$ cat src/rtl/fetch_unit_if.sv
// Fetch unit signal bundle: instruction-memory request/response, Execute redirect and Decode-side outputs.
// master = fetch_unit, slave = memory / pipeline environment.
interface fetch_unit_if;
    logic        imem_req_valid;
    logic        imem_req_ready;
    logic [31:0] imem_req_addr;
    logic        imem_rsp_valid;
    logic [31:0] imem_rsp_data;
    logic        redirect_valid;
    logic [31:0] redirect_target;
    logic        stall_d;
    logic        instr_valid_d;
    logic [31:0] instr_d;
    logic [31:0] pc_d;
    logic [31:0] pc_plus4_d;
    logic        fetch_fault;

    modport master (
        output imem_req_valid,
        output imem_req_addr,
        input  imem_req_ready,
        input  imem_rsp_valid,
        input  imem_rsp_data,
        input  redirect_valid,
        input  redirect_target,
        input  stall_d,
        output instr_valid_d,
        output instr_d,
        output pc_d,
        output pc_plus4_d,
        output fetch_fault
    );

    modport slave (
        input  imem_req_valid,
        input  imem_req_addr,
        output imem_req_ready,
        output imem_rsp_valid,
        output imem_rsp_data,
        output redirect_valid,
        output redirect_target,
        output stall_d,
        input  instr_valid_d,
        input  instr_d,
        input  pc_d,
        input  pc_plus4_d,
        input  fetch_fault
    );
endinterface

$ cat src/rtl/fetch_unit.sv
// Instruction fetch front end: PC generation, credit-limited in-order memory requests and a Decode queue.
// Optional feature macro: FETCH_MISALIGN_CHECK_EN (misaligned redirects raise a sticky fetch_fault).
module fetch_unit #(
    parameter logic [31:0] RESET_PC = 32'h0000_0000,
    parameter int unsigned FQ_DEPTH = 4
) (
    input logic          clk,
    input logic          reset,
    fetch_unit_if.master fif
);

    localparam int unsigned   PTR_W   = (FQ_DEPTH > 1) ? $clog2(FQ_DEPTH) : 1;
    localparam int unsigned   CNT_W   = PTR_W + 1;
    localparam logic [CNT_W:0]   DEPTH_C = (CNT_W + 1)'(FQ_DEPTH);
    localparam logic [PTR_W-1:0] PTR_ONE = PTR_W'(1);
    localparam logic [CNT_W-1:0] CNT_ONE = CNT_W'(1);
    localparam logic [CNT_W-1:0] CNT_ZERO = CNT_W'(0);

    logic [31:0]      pc_r;
    logic             epoch_r;
    logic             fault_r;
    logic [CNT_W-1:0] outst_r;
    logic [CNT_W-1:0] count_r;

    logic             tag_epoch_r [FQ_DEPTH];
    logic [31:0]      tag_pc_r    [FQ_DEPTH];
    logic [PTR_W-1:0] tag_wptr_r;
    logic [PTR_W-1:0] tag_rptr_r;

    logic [31:0]      q_instr_r [FQ_DEPTH];
    logic [31:0]      q_pc_r    [FQ_DEPTH];
    logic [31:0]      q_pc4_r   [FQ_DEPTH];
    logic [PTR_W-1:0] q_wptr_r;
    logic [PTR_W-1:0] q_rptr_r;

    logic [CNT_W:0]   credit_sum_s;
    logic             req_valid_s;
    logic             accept_s;
    logic             rsp_pop_s;
    logic             rsp_keep_s;
    logic             deq_s;
    logic [31:0]      redirect_pc_s;
    logic             redirect_bad_s;

    // Issue credit, handshake qualifiers and response epoch filter.
    always_comb begin
        credit_sum_s = {1'b0, outst_r} + {1'b0, count_r};
        req_valid_s  = !reset && !fault_r && (credit_sum_s < DEPTH_C);
        accept_s     = req_valid_s && fif.imem_req_ready;
        // A response with nothing outstanding (e.g. a pre-reset request) is dropped.
        rsp_pop_s    = fif.imem_rsp_valid && (outst_r != CNT_ZERO);
        rsp_keep_s   = rsp_pop_s && (tag_epoch_r[tag_rptr_r] == epoch_r) && !fif.redirect_valid;
        deq_s        = (count_r != CNT_ZERO) && !fif.stall_d && !fif.redirect_valid;
    end

    // Redirect target qualification.
    always_comb begin
`ifdef FETCH_MISALIGN_CHECK_EN
        redirect_pc_s  = fif.redirect_target;
        redirect_bad_s = (fif.redirect_target[1:0] != 2'b00);
`else
        redirect_pc_s  = {fif.redirect_target[31:2], 2'b00};
        redirect_bad_s = 1'b0;
`endif
    end

    // PC, epoch, fault flag and outstanding-request bookkeeping.
    always_ff @(posedge clk) begin
        if (reset) begin
            pc_r       <= RESET_PC;
            epoch_r    <= 1'b0;
            fault_r    <= 1'b0;
            outst_r    <= CNT_ZERO;
            tag_wptr_r <= '0;
            tag_rptr_r <= '0;
        end else begin
            if (fif.redirect_valid) begin
                epoch_r <= ~epoch_r;
                fault_r <= redirect_bad_s;
                if (!redirect_bad_s) begin
                    pc_r <= redirect_pc_s;
                end else if (accept_s) begin
                    pc_r <= pc_r + 32'd4;
                end
            end else if (accept_s) begin
                pc_r <= pc_r + 32'd4;
            end

            if (accept_s) begin
                tag_wptr_r <= tag_wptr_r + PTR_ONE;
            end
            if (rsp_pop_s) begin
                tag_rptr_r <= tag_rptr_r + PTR_ONE;
            end

            case ({accept_s, rsp_pop_s})
                2'b10:   outst_r <= outst_r + CNT_ONE;
                2'b01:   outst_r <= outst_r - CNT_ONE;
                default: outst_r <= outst_r;
            endcase
        end
    end

    // Tag FIFO storage; entries are only read while a request is outstanding.
    always_ff @(posedge clk) begin
        if (accept_s) begin
            // Tagged with the pre-toggle epoch, so a same-cycle redirect marks it stale.
            tag_epoch_r[tag_wptr_r] <= epoch_r;
            tag_pc_r[tag_wptr_r]    <= pc_r;
        end
    end

    // Instruction queue: registered enqueue of kept responses, Decode pops, redirect flush.
    always_ff @(posedge clk) begin
        if (reset) begin
            q_wptr_r <= '0;
            q_rptr_r <= '0;
            count_r  <= CNT_ZERO;
            for (int i = 0; i < int'(FQ_DEPTH); i++) begin
                q_instr_r[i] <= 32'h0000_0000;
                q_pc_r[i]    <= 32'h0000_0000;
                q_pc4_r[i]   <= 32'h0000_0000;
            end
        end else if (fif.redirect_valid) begin
            q_rptr_r <= q_wptr_r;
            count_r  <= CNT_ZERO;
        end else begin
            if (rsp_keep_s) begin
                q_instr_r[q_wptr_r] <= fif.imem_rsp_data;
                q_pc_r[q_wptr_r]    <= tag_pc_r[tag_rptr_r];
                q_pc4_r[q_wptr_r]   <= tag_pc_r[tag_rptr_r] + 32'd4;
                q_wptr_r            <= q_wptr_r + PTR_ONE;
            end
            if (deq_s) begin
                q_rptr_r <= q_rptr_r + PTR_ONE;
            end
            case ({rsp_keep_s, deq_s})
                2'b10:   count_r <= count_r + CNT_ONE;
                2'b01:   count_r <= count_r - CNT_ONE;
                default: count_r <= count_r;
            endcase
        end
    end

    assign fif.imem_req_valid = req_valid_s;
    assign fif.imem_req_addr  = pc_r;
    assign fif.instr_valid_d  = (count_r != CNT_ZERO);
    assign fif.instr_d        = q_instr_r[q_rptr_r];
    assign fif.pc_d           = q_pc_r[q_rptr_r];
    assign fif.pc_plus4_d     = q_pc4_r[q_rptr_r];
    assign fif.fetch_fault    = fault_r;

endmodule
$ cat src/flat_wrapper.sv
// flat-port wrapper written by rule: the top's interface ports become plain ports
module fetch_unit_flat 
#(
    parameter logic [31:0] RESET_PC = 32'h0000_0000,
    parameter int unsigned FQ_DEPTH = 4
)
  (clk, reset, fif_imem_req_valid, fif_imem_req_addr, fif_imem_req_ready, fif_imem_rsp_valid, fif_imem_rsp_data, fif_redirect_valid, fif_redirect_target, fif_stall_d, fif_instr_valid_d, fif_instr_d, fif_pc_d, fif_pc_plus4_d, fif_fetch_fault);
  fetch_unit_if fif_i ();
  input logic clk;
  input logic reset;
  output wire logic [$bits(fif_i.imem_req_valid)-1:0] fif_imem_req_valid;
  output wire logic [$bits(fif_i.imem_req_addr)-1:0] fif_imem_req_addr;
  input wire logic [$bits(fif_i.imem_req_ready)-1:0] fif_imem_req_ready;
  input wire logic [$bits(fif_i.imem_rsp_valid)-1:0] fif_imem_rsp_valid;
  input wire logic [$bits(fif_i.imem_rsp_data)-1:0] fif_imem_rsp_data;
  input wire logic [$bits(fif_i.redirect_valid)-1:0] fif_redirect_valid;
  input wire logic [$bits(fif_i.redirect_target)-1:0] fif_redirect_target;
  input wire logic [$bits(fif_i.stall_d)-1:0] fif_stall_d;
  output wire logic [$bits(fif_i.instr_valid_d)-1:0] fif_instr_valid_d;
  output wire logic [$bits(fif_i.instr_d)-1:0] fif_instr_d;
  output wire logic [$bits(fif_i.pc_d)-1:0] fif_pc_d;
  output wire logic [$bits(fif_i.pc_plus4_d)-1:0] fif_pc_plus4_d;
  output wire logic [$bits(fif_i.fetch_fault)-1:0] fif_fetch_fault;
  assign fif_imem_req_valid = fif_i.imem_req_valid;
  assign fif_imem_req_addr = fif_i.imem_req_addr;
  assign fif_i.imem_req_ready = fif_imem_req_ready;
  assign fif_i.imem_rsp_valid = fif_imem_rsp_valid;
  assign fif_i.imem_rsp_data = fif_imem_rsp_data;
  assign fif_i.redirect_valid = fif_redirect_valid;
  assign fif_i.redirect_target = fif_redirect_target;
  assign fif_i.stall_d = fif_stall_d;
  assign fif_instr_valid_d = fif_i.instr_valid_d;
  assign fif_instr_d = fif_i.instr_d;
  assign fif_pc_d = fif_i.pc_d;
  assign fif_pc_plus4_d = fif_i.pc_plus4_d;
  assign fif_fetch_fault = fif_i.fetch_fault;
  fetch_unit #(.RESET_PC(RESET_PC), .FQ_DEPTH(FQ_DEPTH)) u_core (.clk(clk), .reset(reset), .fif(fif_i));
endmodule
$ cat config.mk
export PLATFORM = asap7
export DESIGN_NAME = fetch_unit_flat
export DESIGN_NICKNAME = d
export VERILOG_FILES = /design/src/rtl/fetch_unit_if.sv /design/src/rtl/fetch_unit.sv /design/src/flat_wrapper.sv
export SDC_FILE = /design/constraint.sdc
export NUM_CORES = 1
export LEC_CHECK = 0
export ABC_CLOCK_PERIOD_IN_PS = 600
export CORE_UTILIZATION = 25
export CORNER = WC
export CTS_CLUSTER_SIZE = 40
export DETAILED_ROUTE_END_ITERATION = 10
export DONT_BUFFER_PORTS = 1
export GPL_ROUTABILITY_DRIVEN = 1
export GPL_TIMING_DRIVEN = 0
export PLACE_DENSITY = 0.42
export SYNTH_ARGS = -nofsm -noshare
export SYNTH_HDL_FRONTEND = slang
export SYNTH_SLANG_ARGS = --single-unit
$ cat constraint.sdc
# times in ps, capacitances in fF
create_clock -name clk -period 600 [get_ports clk]
set_input_delay 30 -clock clk [delete_from_list [all_inputs] [get_ports clk]]
set_output_delay 30 -clock clk [all_outputs]
set_load 1 [all_outputs]
-- Word-level counts from Yosys, hierarchy flattened
Memory sizes are Yosys's and may differ from the RTL's. A register that Yosys moved wholly into a read port is not among the register bits.
Cells that the tools add are included.
- multiplexer cells: 33
- add/subtract/negate cells: 11
- magnitude comparators: 1
- equal/unequal tests: 5
- bitwise gates (word level): 2
- reductions and logical operators: 21
- operators with widths (operator ; count):
    $mux W32 ; 5
    $reduce_or A32 Y1 ; 3
    $add A32 B3 Y32 const B ; 2
    $mux W2 ; 15
    $pmux W3 S2 ; 2
    $mux W1 ; 11
    $add A2 B1 Y2 const B ; 4
    $reduce_bool A2 Y1 ; 4
    $logic_and A1 B1 Y1 ; 7
    $add A3 B1 Y3 const B ; 2
    $reduce_bool A3 Y1 ; 2
    $sub A3 B1 Y3 const B ; 2
    $add A3 B3 Y4 ; 1
    $eq A2 B1 Y1 const B ; 2
    $eq A2 B2 Y1 const B ; 2
    $lt A4 B3 Y1 const B ; 1
    $logic_not A1 Y1 ; 3
    $not A1 Y1 ; 2
    $reduce_and A2 Y1 ; 1
    $reduce_or A2 Y1 ; 1
    $eq A1 B1 Y1 ; 1
- RAM bits: 516
- register bits after elaboration: 47
- logic and storage cells: 86
- memories: 5
- output and inout port bits: 131
- input port bits: 70
- memory list (memory ; depth ; width ; read ports ; clocked after memory_dff ; write ports ; line ; source):
    u_core.q_instr_r ; 4 ; 32 ; 1 ; 1 ; 4 ; fetch_unit.sv:30 ; logic [31:0] q_instr_r [FQ_DEPTH];
    u_core.q_pc4_r ; 4 ; 32 ; 1 ; 1 ; 4 ; fetch_unit.sv:32 ; logic [31:0] q_pc4_r [FQ_DEPTH];
    u_core.q_pc_r ; 4 ; 32 ; 1 ; 1 ; 4 ; fetch_unit.sv:31 ; logic [31:0] q_pc_r [FQ_DEPTH];
    u_core.tag_pc_r ; 4 ; 32 ; 1 ; 1 ; 1 ; fetch_unit.sv:26 ; logic [31:0] tag_pc_r [FQ_DEPTH];
    u_core.tag_epoch_r ; 4 ; 1 ; 1 ; 1 ; 1 ; fetch_unit.sv:25 ; logic tag_epoch_r [FQ_DEPTH];

-- Logic depth before layout (Yosys ltp)
Gate-level depths: netlist of the first run.
- depth in word-level cells: 10
- mapped depth: 13
- depth with buffers taken out: 8

-- Least setup slack after synthesis of the first run
No wires, ideal clock.
- path kind: reg-to-reg
- from: register u_core.pc_r[12], in the netlist u_core.fif.imem_req_addr[12]
- to: register u_core.pc_r[28], in the netlist u_core.fif.imem_req_addr[28]
- cell stages (with the launch flop): 10
- buffers on the path: 1
- setup time: 30.0 ps
- path slack: 0.8 ps
- arrival: 569.2 ps
- required time: 570.0 ps
- period minus slack after synthesis: 599.2 ps
- cell sequence: DFFHQNx1 BUFx6f OR5x1 OR4x1 OR5x1 OR4x1 NOR2x1 XNOR2x2 OA21x2 NOR2x1
- longest elaborated chain between the ends: 3
- RTL lines (what ; line ; source):
    from (decl) ; fetch_unit.sv:19 ; logic [31:0] pc_r;
    from (signal assigned) ; fetch_unit.sv:81 ; pc_r <= redirect_pc_s;
    from (signal assigned) ; fetch_unit.sv:83 ; pc_r <= pc_r + 32'd4;
    from (signal assigned) ; fetch_unit.sv:86 ; pc_r <= pc_r + 32'd4;
    $add A32 B3 Y32 ; - ;
    $mux W32 ; fetch_unit.sv:85 ; end else if (accept_s) begin
    $mux W32 ; fetch_unit.sv:77 ; if (fif.redirect_valid) begin
No other way between the ends. The select of a mux whose other input is x is not followed.
A chain may end at the register's enable or synchronous reset.

==> results.cfg, run 1 <==
[status]
status = complete, but fails checks
violations = negative setup slack

[critical_path]
slowest_stage = DFFHQNx1
crit_type = reg2reg
slowest_delay_ps = 106
crit_buf_inv = 3
r2r_cells = 11
cp.arrival_ps = 761
cpLargestDelayFamily = simple AND/OR/NAND/NOR gates
cp-start-kind = flip-flop
rrSetupSlack_ps = -37
required_ps = 724
cp-end-kind = flip-flop
r2r-end = u_core.q_pc4_r[2][31]
path_max_fanout = 7
path_cells = BUFx6f > BUFx12f > NAND2x1 > OA211x2 > OA222x2 > AND4x2 > AND3x1 > BUFx3 > AND4x1 > XNOR2x2 > AO21x2
crit_end = u_core.q_pc4_r[2][31]
path_depth = 11

[floorplanning]
core_area_um2 = 1499
ioPinCount = 201
initial_core_util = 0.2521
placementRows = 143
die_w_um = 40.88
die_area_um2 = 1671
fp.dieH_um = 40.88

[timing]
setup_viol = 315
setup_slack_ps = -36.64
worst_slew_pin_slew_ps = 184.2
clock.fmax_mhz = 1571
slew_viol_final = 0
fin_crit_ps = 636.6
rsz0062_at_grt = yes
hold_viol = 0
period_share = 1.061
finClkSkew_ps = 14.53
relSlewSlack = 0.4243

[place]
gp_congestion = 0.5778
place_inst = 3305
io_buffers = 0
pre_cts_ws_ps = -131.5
placed_area_um2 = 388.6
dpl.hpwl_um = 8982

[power]
ir_worst_vdd_mv = 1.792
finalPower_w = 0.002226
powerDensity_nw_per_um2 = 4877
power.leakage_nw = 7121

[synth]
ys_ff_latch = 541
yosys_warnings = 1
syn_avg_cell_area_um2 = 0.1285
synth.distinct_cells = 38
netlist_area_um2 = 377.9
synthCells = 2941
synth-seq-area-share = 0.4174

[route]
viasPerCell = 7.709
wl_m2_um = 5612
wl_per_cell_um = 3.438
wl_m4_um = 965
postRouteAntennaNets = 0
wl_m3_um = 6174
dr.pass1.iters = 4
wirelength_um = 12880
drt_iter0_drc = 446
drcViolationCount = 0
num_vias = 28886

[finish]
area_growth_pct = 20.79
drive_gt1_frac = 0.4158
layout.cells.non_filler = 3747
most-common-layout-cells = DFFHQNx1, BUFx2, OA21x2, INVx1, NAND2x1
final_common_cell = DFFHQNx1
final_area_um2 = 456.5
n_fill_cell = 6865
antennaDiodeCount = 0
finalNetCount = 3433

[clock_network]
clock_latency_ps = 137
root_buffer = BUFx8
cts-htree-levels = 2
cts_sinks = 541
clockBufferDepth = 3
numCtsBuffers = 35
path_clk_slew_ps = 25
tritoncts = done

[global_routing]
overflow = 0
grt_pass1_vias = 24160
grt_max_degree = 24
grtUsageTotal = 0.08709
grt_pass1_wl_um = 17110

[job]
cap_violations = 0

[min_path]
hold_class = in2reg
hold-path-cell-count = 5
-- routing by layer --
metal / vias up / GRT usage / part of all wire
M1: 10719 / - / -
M2: 16789 / 0.2154 / 0.44
M3: 1250 / 0.1756 / 0.48
M4: 128 / 0.02357 / 0.075
M5: 0 / 0.007670 / 0.010
M6: 0 / 0 / 0
M7: - / 0 / 0
-- synth_stat cells --
cell / instances / area share
AND2x2: 74 / 0.017
BUFx4f: 1 / 0.00031
DFFHQNx1: 541 / 0.42
OR3x1: 96 / 0.022
NAND2x2: 1 / 0.00039
OA22x2: 1 / 0.00039
XNOR2x2: 40 / 0.017
BUFx2: 250 / 0.048
BUFx6f: 4 / 0.0015
AO21x1: 296 / 0.069
AND5x1: 2 / 0.00062
AO211x2: 8 / 0.0049
AOI211x1: 2 / 0.00093
XOR2x2: 5 / 0.0021
INVx1: 289 / 0.033
NAND2x1: 296 / 0.069
OAI21x1: 211 / 0.065
AOI22x1: 2 / 0.00077
NAND3x1: 2 / 0.00085
INVx2: 1 / 0.00015
AOI21x1: 6 / 0.0019
AO32x1: 21 / 0.0065
OR5x1: 8 / 0.0025
AND4x2: 1 / 0.00031
AO31x2: 3 / 0.0019
TIELOx1: 1 / 0.00012
OAI22x1: 25 / 0.0096
AND3x1: 32 / 0.0074
AO21x2: 1 / 0.00027
OA211x2: 140 / 0.043
BUFx3: 22 / 0.0051
AO22x1: 63 / 0.022
OA222x2: 4 / 0.0019
OA21x2: 318 / 0.086
NOR2x1: 124 / 0.029
AND4x1: 11 / 0.0030
OR4x1: 10 / 0.0027
OR2x2: 29 / 0.0067
-- through the flow --
step | hold WS (ps) | utilization | TNS [ps]
after floorplan | 41.09 | - | 0
after global placement | 41.68 | 0.2592 | -34754
after detailed placement | 42.18 | 0.2592 | -35787
after CTS | 0.8488 | 0.2921 | -2843
after global routing | 1.958 | 0.3045 | -10475
final | 11.05 | 0.3045 | -5004
-- worst min-delay path by stage --
| stage | startpoint | to | slack (ps) |
|---|---|---|---|
| floorplan | fif_redirect_target[3] | u_core.fif.imem_req_addr[3] | 41 |
| global placement | fif_redirect_target[4] | u_core.fif.imem_req_addr[4] | 42 |
| detailed placement | fif_imem_rsp_data[17] | u_core.q_instr_r[3][17] | 42 |
| CTS | fif_redirect_target[14] | u_core.fif.imem_req_addr[14] | 0.8 |
| global route | fif_redirect_target[24] | u_core.fif.imem_req_addr[24] | 2 |
| finish | fif_imem_rsp_data[0] | u_core.q_instr_r[3][0] | 11 |
-- report_power, final --
part | switching [W] | total, W | leakage, nW | internal, W
clock network | 0.000330 | 0.000729 | 324 | 0.000399
logic | 0.000245 | 0.000486 | 5350 | 0.000235
registers | 0.0000465 | 0.00101 | 1440 | 0.000964
-- cell type report --
class / count / area (µm²) / area share
timing repair buffer: 389 / 37.78 / 0.08276
tie: 7 / 0.3062 / 0.0006707
buffer: 267 / 33.36 / 0.07308
tap: 358 / 10.44 / 0.02287
sequential: 541 / 157.8 / 0.3456
inverter: 290 / 12.80 / 0.02804
multi-input combinational: 1832 / 188.8 / 0.4135
clock buffer: 52 / 14.24 / 0.03121
clock inverter: 11 / 1.035 / 0.002268
-- sequential cells by signal (all words and copies together) (netlist names), named ones only --
register and flops:
u_core.tag_rptr_r 2, u_core.tag_wptr_r 2, u_core.outst_r 3, u_core.q_pc_r 120, u_core.q_instr_r 128, u_core.q_pc4_r 120
u_core.q_rptr_r 2, u_core.tag_epoch_r 4, u_core.fif.imem_req_addr 30, u_core.q_wptr_r 2, u_core.epoch_r 1, u_core.tag_pc_r 120
u_core.count_r 3
-- cells by family (layout without fill, tap and decap cells) --
family          after synthesis  count (layout)  synth area share
simple gates                686             686            0.1610
compound gates             1101            1101            0.3136
buf+inv                     567            1009           0.08877
other cells                   1               7         0.0001157
xor+xnor                     45              45           0.01910
flops                       541             541            0.4174
-- worst reg2reg max path, stage by stage, from the launching register on --
cell	delay (ps)
DFFHQNx1	106
BUFx6f	53
BUFx12f	35
NAND2x1	15
OA211x2	46
OA222x2	56
AND4x2	70
AND3x1	45
BUFx3	35
AND4x1	52
XNOR2x2	70
AO21x2	43
-- what timing repair did --
item | 4_1_cts | 5_1_grt
setup endpoints to repair | 464 | 441
hold buffers | 249 | 1
resized for setup | 314 | 256
pin swaps | 58 | 40
endpoints found under the hold margin | 174 | 1
cloned | 13 | 28
setup buffers | 54 | 47
Note: power is estimated with default switching activity, not from simulation.
==> run 2, diff against run 1 <==
Settings changed: ABC_CLOCK_PERIOD_IN_PS 600 to 570, CORE_UTILIZATION 25 to 34, PLACE_DENSITY 0.42 to 0.52.
Clock period 600 ps to 570 ps, I/O delays scaled along.
==> results.cfg, run 2 (synthesized netlist as in run 1, its figures left out) <==
[route]
drt_iter0_drc = 541
wl_per_cell_um = 3.122
dr.pass1.iters = 5
viasPerCell = 7.813
num_vias = 28641
wirelength_um = 11450
postRouteAntennaNets = 0
drcViolationCount = 0

[finish]
antennaDiodeCount = 0
drive_gt1_frac = 0.4038
most-common-layout-cells = DFFHQNx1, BUFx2, OA21x2, INVx1, NAND2x1
area_growth_pct = 18.17
largest_register_ff_count = 128
finalNetCount = 3403
layout.cells.non_filler = 3666
final_common_cell = DFFHQNx1
n_fill_cell = 5143
regMostFlops = u_core.q_instr_r

[power]
seqPwrFrac = 0.465
powerDensity_nw_per_um2 = 5136
swShare = 0.2731
combPwrFrac = 0.220
internal_power_w = 0.001661
p_clk_frac = 0.316
ir_worst_vdd_mv = 2.301
switchingPower_w = 0.0006265
power.leakage_nw = 6692

[global_routing]
grtUsageTotal = 0.1074
grt_max_degree = 23
overflow = 0
grt_pass1_wl_um = 16130
grt_pass1_vias = 25637

[floorplanning]
die_area_um2 = 1249
placementRows = 123
initial_core_util = 0.3421
ioPinCount = 201
core_area_um2 = 1105
fp.dieH_um = 35.34
die_w_um = 35.34

[clock_network]
cts_sinks = 541
clock_latency_ps = 135
numCtsBuffers = 34
cts-htree-levels = 2
clockBufferDepth = 3
root_buffer = BUFx8
tritoncts = done
path_clk_slew_ps = 22

[timing]
setup_viol = 351
clock.fmax_mhz = 1605
worst_slew_pin_slew_ps = 181.5
period_share = 1.093
setup_slack_ps = -52.93
finClkSkew_ps = 12.79
relSlewSlack = 0.4327
hold_viol = 0
whs_ps = 8.242
slew_viol_final = 0
fin_crit_ps = 622.9
rsz0062_at_grt = yes

[place]
place_inst = 3255
gp_congestion = 0.5815
dpl.hpwl_um = 8264
io_buffers = 0

[critical_path]
cp-end-kind = flip-flop
cpLargestDelayFamily = simple AND/OR/NAND/NOR gates
path_max_fanout = 5
slowest_stage = DFFHQNx1
cp-start-kind = flip-flop
crit_buf_inv = 4
cp.arrival_ps = 745
crit_type = reg2reg
required_ps = 692
path_cells = BUFx6f > BUFx12f > BUFx12f > NAND2x1 > OA211x2 > OA222x2 > AND4x2 > AND3x1 > BUFx6f > AND4x1 > XNOR2x2 > AO21x2
slowest_delay_ps = 92

[min_path]
hold_class = in2reg

[status]
violations = negative setup slack
status = complete, but fails checks

[job]
cap_violations = 0
-- run 2: cell count changes in the layout (fill, tap and decap cells not counted), sizes merged --
cell	change
BUF	-26
INV	-6
CKINVDC	+1
-- run 2: power groups by stage --
stage | registers, W | logic [W] | clock network, W
after floorplan | 0.00109 | 0.000366 | 0
after global placement | 0.00109 | 0.000438 | 0
after detailed placement | 0.00110 | 0.000441 | 0
after CTS | 0.00107 | 0.000497 | 0.000727
after global routing | 0.00107 | 0.000527 | 0.000754
final | 0.00107 | 0.000504 | 0.000724
-- run 2: timing repair --
action | 4_1_cts | 5_1_grt
setup buffers | 67 | 23
endpoints found under the hold margin | 174 | 0
gates cloned | 20 | 4
pin swaps | 47 | 41
hold buffers | 247 | 0
resized for setup | 415 | 36
endpoints found under the setup margin | 468 | 532
-- run 2: layer usage --
layer | GRT usage | wire length, µm
M7 | 0 | 0
M6 | 0 | 0
M5 | 0.01539 | 237
M4 | 0.02599 | 995
M3 | 0.2326 | 5784
M2 | 0.2441 | 4428
-- run 2: layout make-up --
| class | count | area, µm² | area share |
|---|---|---|---|
| buffer | 266 | 31.61 | 0.07078 |
| clock buffer | 55 | 13.87 | 0.03105 |
| clock inverter | 6 | 0.7436 | 0.001665 |
| inverter | 290 | 12.73 | 0.02850 |
| multi-input combinational | 1832 | 189.1 | 0.4234 |
| sequential | 541 | 157.8 | 0.3532 |
| tap | 308 | 8.981 | 0.02011 |
| tie | 7 | 0.3062 | 0.0006856 |
| timing repair buffer | 361 | 31.49 | 0.07052 |
-- run 2: final timing paths --
kind / start / end / slack [ps] / cells after the start
setup reg to reg: flip-flop / u_core.q_pc4_r[2][31] / -53 / 12
hold / removal: fif_redirect_target[27] / u_core.fif.imem_req_addr[27] / 8 / 5
setup / recovery: flip-flop / u_core.q_pc4_r[2][31] / -53 / 12
hold reg to reg: u_core.q_pc4_r[3][4] / u_core.q_pc4_r[3][4] / 78 / 1
-- run 2: worst register-to-register path, delay by kind of cell, from the launching register on --
family	cells	stage delay (ps)
simple gates	4	179
compound gates	3	144
flops	1	92
xor+xnor	1	69
buf+inv	4	129
-- run 2: metrics by stage --
stage,TNS [ps],power [W],utilization,cell area [µm²],setup WS [ps]
final,-7448,0.002294,0.4043,446.6,-52.93
after global routing,-12341,0.002351,0.4043,446.6,-62.59
after CTS,-4738,0.002291,0.4012,443.2,-53.21
after detailed placement,-37399,0.001537,0.3512,387.9,-133.2
after global placement,-35488,0.001533,0.3512,387.9,-128.7
after floorplan,-139.8,0.001457,-,379.0,-19.20
==> run 3, diff against run 2 <==
Settings changed: CTS_BUF_LIST from default to BUFx8_ASAP7_75t_R.
==> results.cfg, run 3 (synthesized netlist as in run 1, its figures left out) <==
[floorplanning]
core_area_um2 = 1105
placementRows = 123
fp.dieH_um = 35.34
die_w_um = 35.34
initial_core_util = 0.3421
die_area_um2 = 1249
ioPinCount = 201

[place]
io_buffers = 0
placed_area_um2 = 387.9
dpl.hpwl_um = 8264
gp_congestion = 0.5815
place_inst = 3255

[timing]
rsz0062_at_grt = yes
setup_slack_ps = -53.85
finClkSkew_ps = 8.898
hold_viol = 0
worst_slew_pin_slew_ps = 183.0
clock.fmax_mhz = 1603
period_share = 1.094
slew_viol_final = 0
setup_viol = 331
fin_crit_ps = 623.9
relSlewSlack = 0.4281

[global_routing]
grtUsageTotal = 0.1087
overflow = 0
grt_pass1_wl_um = 16260
grt_pass1_vias = 25867
grt_max_degree = 11

[finish]
regMostFlops = u_core.q_instr_r
register_area_um2 = 157.8
area_growth_pct = 18.32
multi_input_area_um2 = 188.4
drive_gt1_frac = 0.4027
final_common_cell = DFFHQNx1
layout.cells.non_filler = 3705
antennaDiodeCount = 0
largest_register_ff_count = 128
most-common-layout-cells = DFFHQNx1, BUFx2, OA21x2, INVx1, NAND2x1
final_area_um2 = 447.1
n_fill_cell = 5127
finalNetCount = 3427

[min_path]
hold-path-cell-count = 5
hold_class = in2reg
holdCritStartpoint = fif_redirect_target[27]

[power]
swShare = 0.2703
combPwrFrac = 0.217
seqPwrFrac = 0.466
p_clk_frac = 0.317
finalPower_w = 0.002287
ir_worst_vdd_mv = 1.482
powerDensity_nw_per_um2 = 5115
power.leakage_nw = 6664
internal_power_w = 0.001662
switchingPower_w = 0.0006182

[route]
wirelength_um = 11530
wl_m4_um = 1072
num_vias = 29019
wl_m3_um = 5737
postRouteAntennaNets = 0
wl_m2_um = 4392
wl_per_cell_um = 3.111
dr.pass1.iters = 4
viasPerCell = 7.832
drcViolationCount = 0
drt_iter0_drc = 519

[clock_network]
path_clk_slew_ps = 22
clockBufferDepth = 3
root_buffer = BUFx8
cts_sinks = 541
cts-htree-levels = 3
clock_latency_ps = 130
tritoncts = done
numCtsBuffers = 70

[critical_path]
cp-start-kind = flip-flop
crit_type = reg2reg
r2r_cells = 12
required_ps = 693
cp.arrival_ps = 746
cp-end-kind = flip-flop
path_max_fanout = 5

[status]
status = complete, but fails checks
violations = negative setup slack

[job]
cap_violations = 0
[run 3: cell type report]
class	count	area share
multi-input cells	1832	0.4213
flip-flops and latches	541	0.3528
repair buffers	346	0.07099
plain buffers	269	0.06932
clock buffers	86	0.03365
inverters	290	0.02843
well taps	308	0.02009
clock inverters	26	0.002706
tie cells	7	0.0006848
[run 3: worst paths after layout]
kind	to	slack, ps
min reg2reg	u_core.q_pc4_r[3][4]	78
max reg2reg	u_core.q_pc4_r[2][31]	-54
max	u_core.q_pc4_r[2][31]	-54
min	u_core.fif.imem_req_addr[27]	12
[run 3: stage by stage]
stage	hold slack (ps)	utilization	worst slack, ps	TNS, ps
after floorplan	39.59	-	-19.20	-139.8
after global placement	40.28	0.3512	-128.7	-35488
after detailed placement	40.60	0.3512	-133.2	-37399
after CTS	0.3174	0.4017	-54.52	-5410
after global routing	2.394	0.4048	-64.37	-12455
final	11.65	0.4048	-53.85	-7080
[run 3: power by group through the flow]
stage               registers [W]  clock network, W  logic (W)
CTS                       0.00107          0.000728   0.000491
floorplan                 0.00109                 0   0.000366
detailed placement        0.00110                 0   0.000441
global placement          0.00109                 0   0.000438
global route              0.00107          0.000761   0.000520
finish                    0.00107          0.000725   0.000497
[run 3: worst max-delay path, stage by stage (launching register included)]
cell and delay [ps]:
DFFHQNx1 92, BUFx6f 41, BUFx12f 29, BUFx12f 26
NAND2x1 13, OA211x2 50, OA222x2 51, AND4x2 67
AND3x1 48, BUFx6f 33, AND4x1 52, XNOR2x2 69
AO21x2 41
[run 3: metal layers]
layer  global-route usage  vias up  share of wire
M6                      0        0              0
M3                 0.2320     1668           0.50
M1                      -    10720              -
M7                      0        -              0
M5                0.02202        0          0.028
M2                 0.2427    16401           0.38
M4                0.02924      230          0.093
[run 3: what timing repair did]
item / 4_1_cts / 5_1_grt
gates cloned: 20 / 3
resized for setup: 377 / 35
setup buffers: 63 / 17
pin swaps: 32 / 33
hold buffers: 242 / 1
hold endpoints to repair: 171 / 1
setup endpoints to repair: 467 / 532
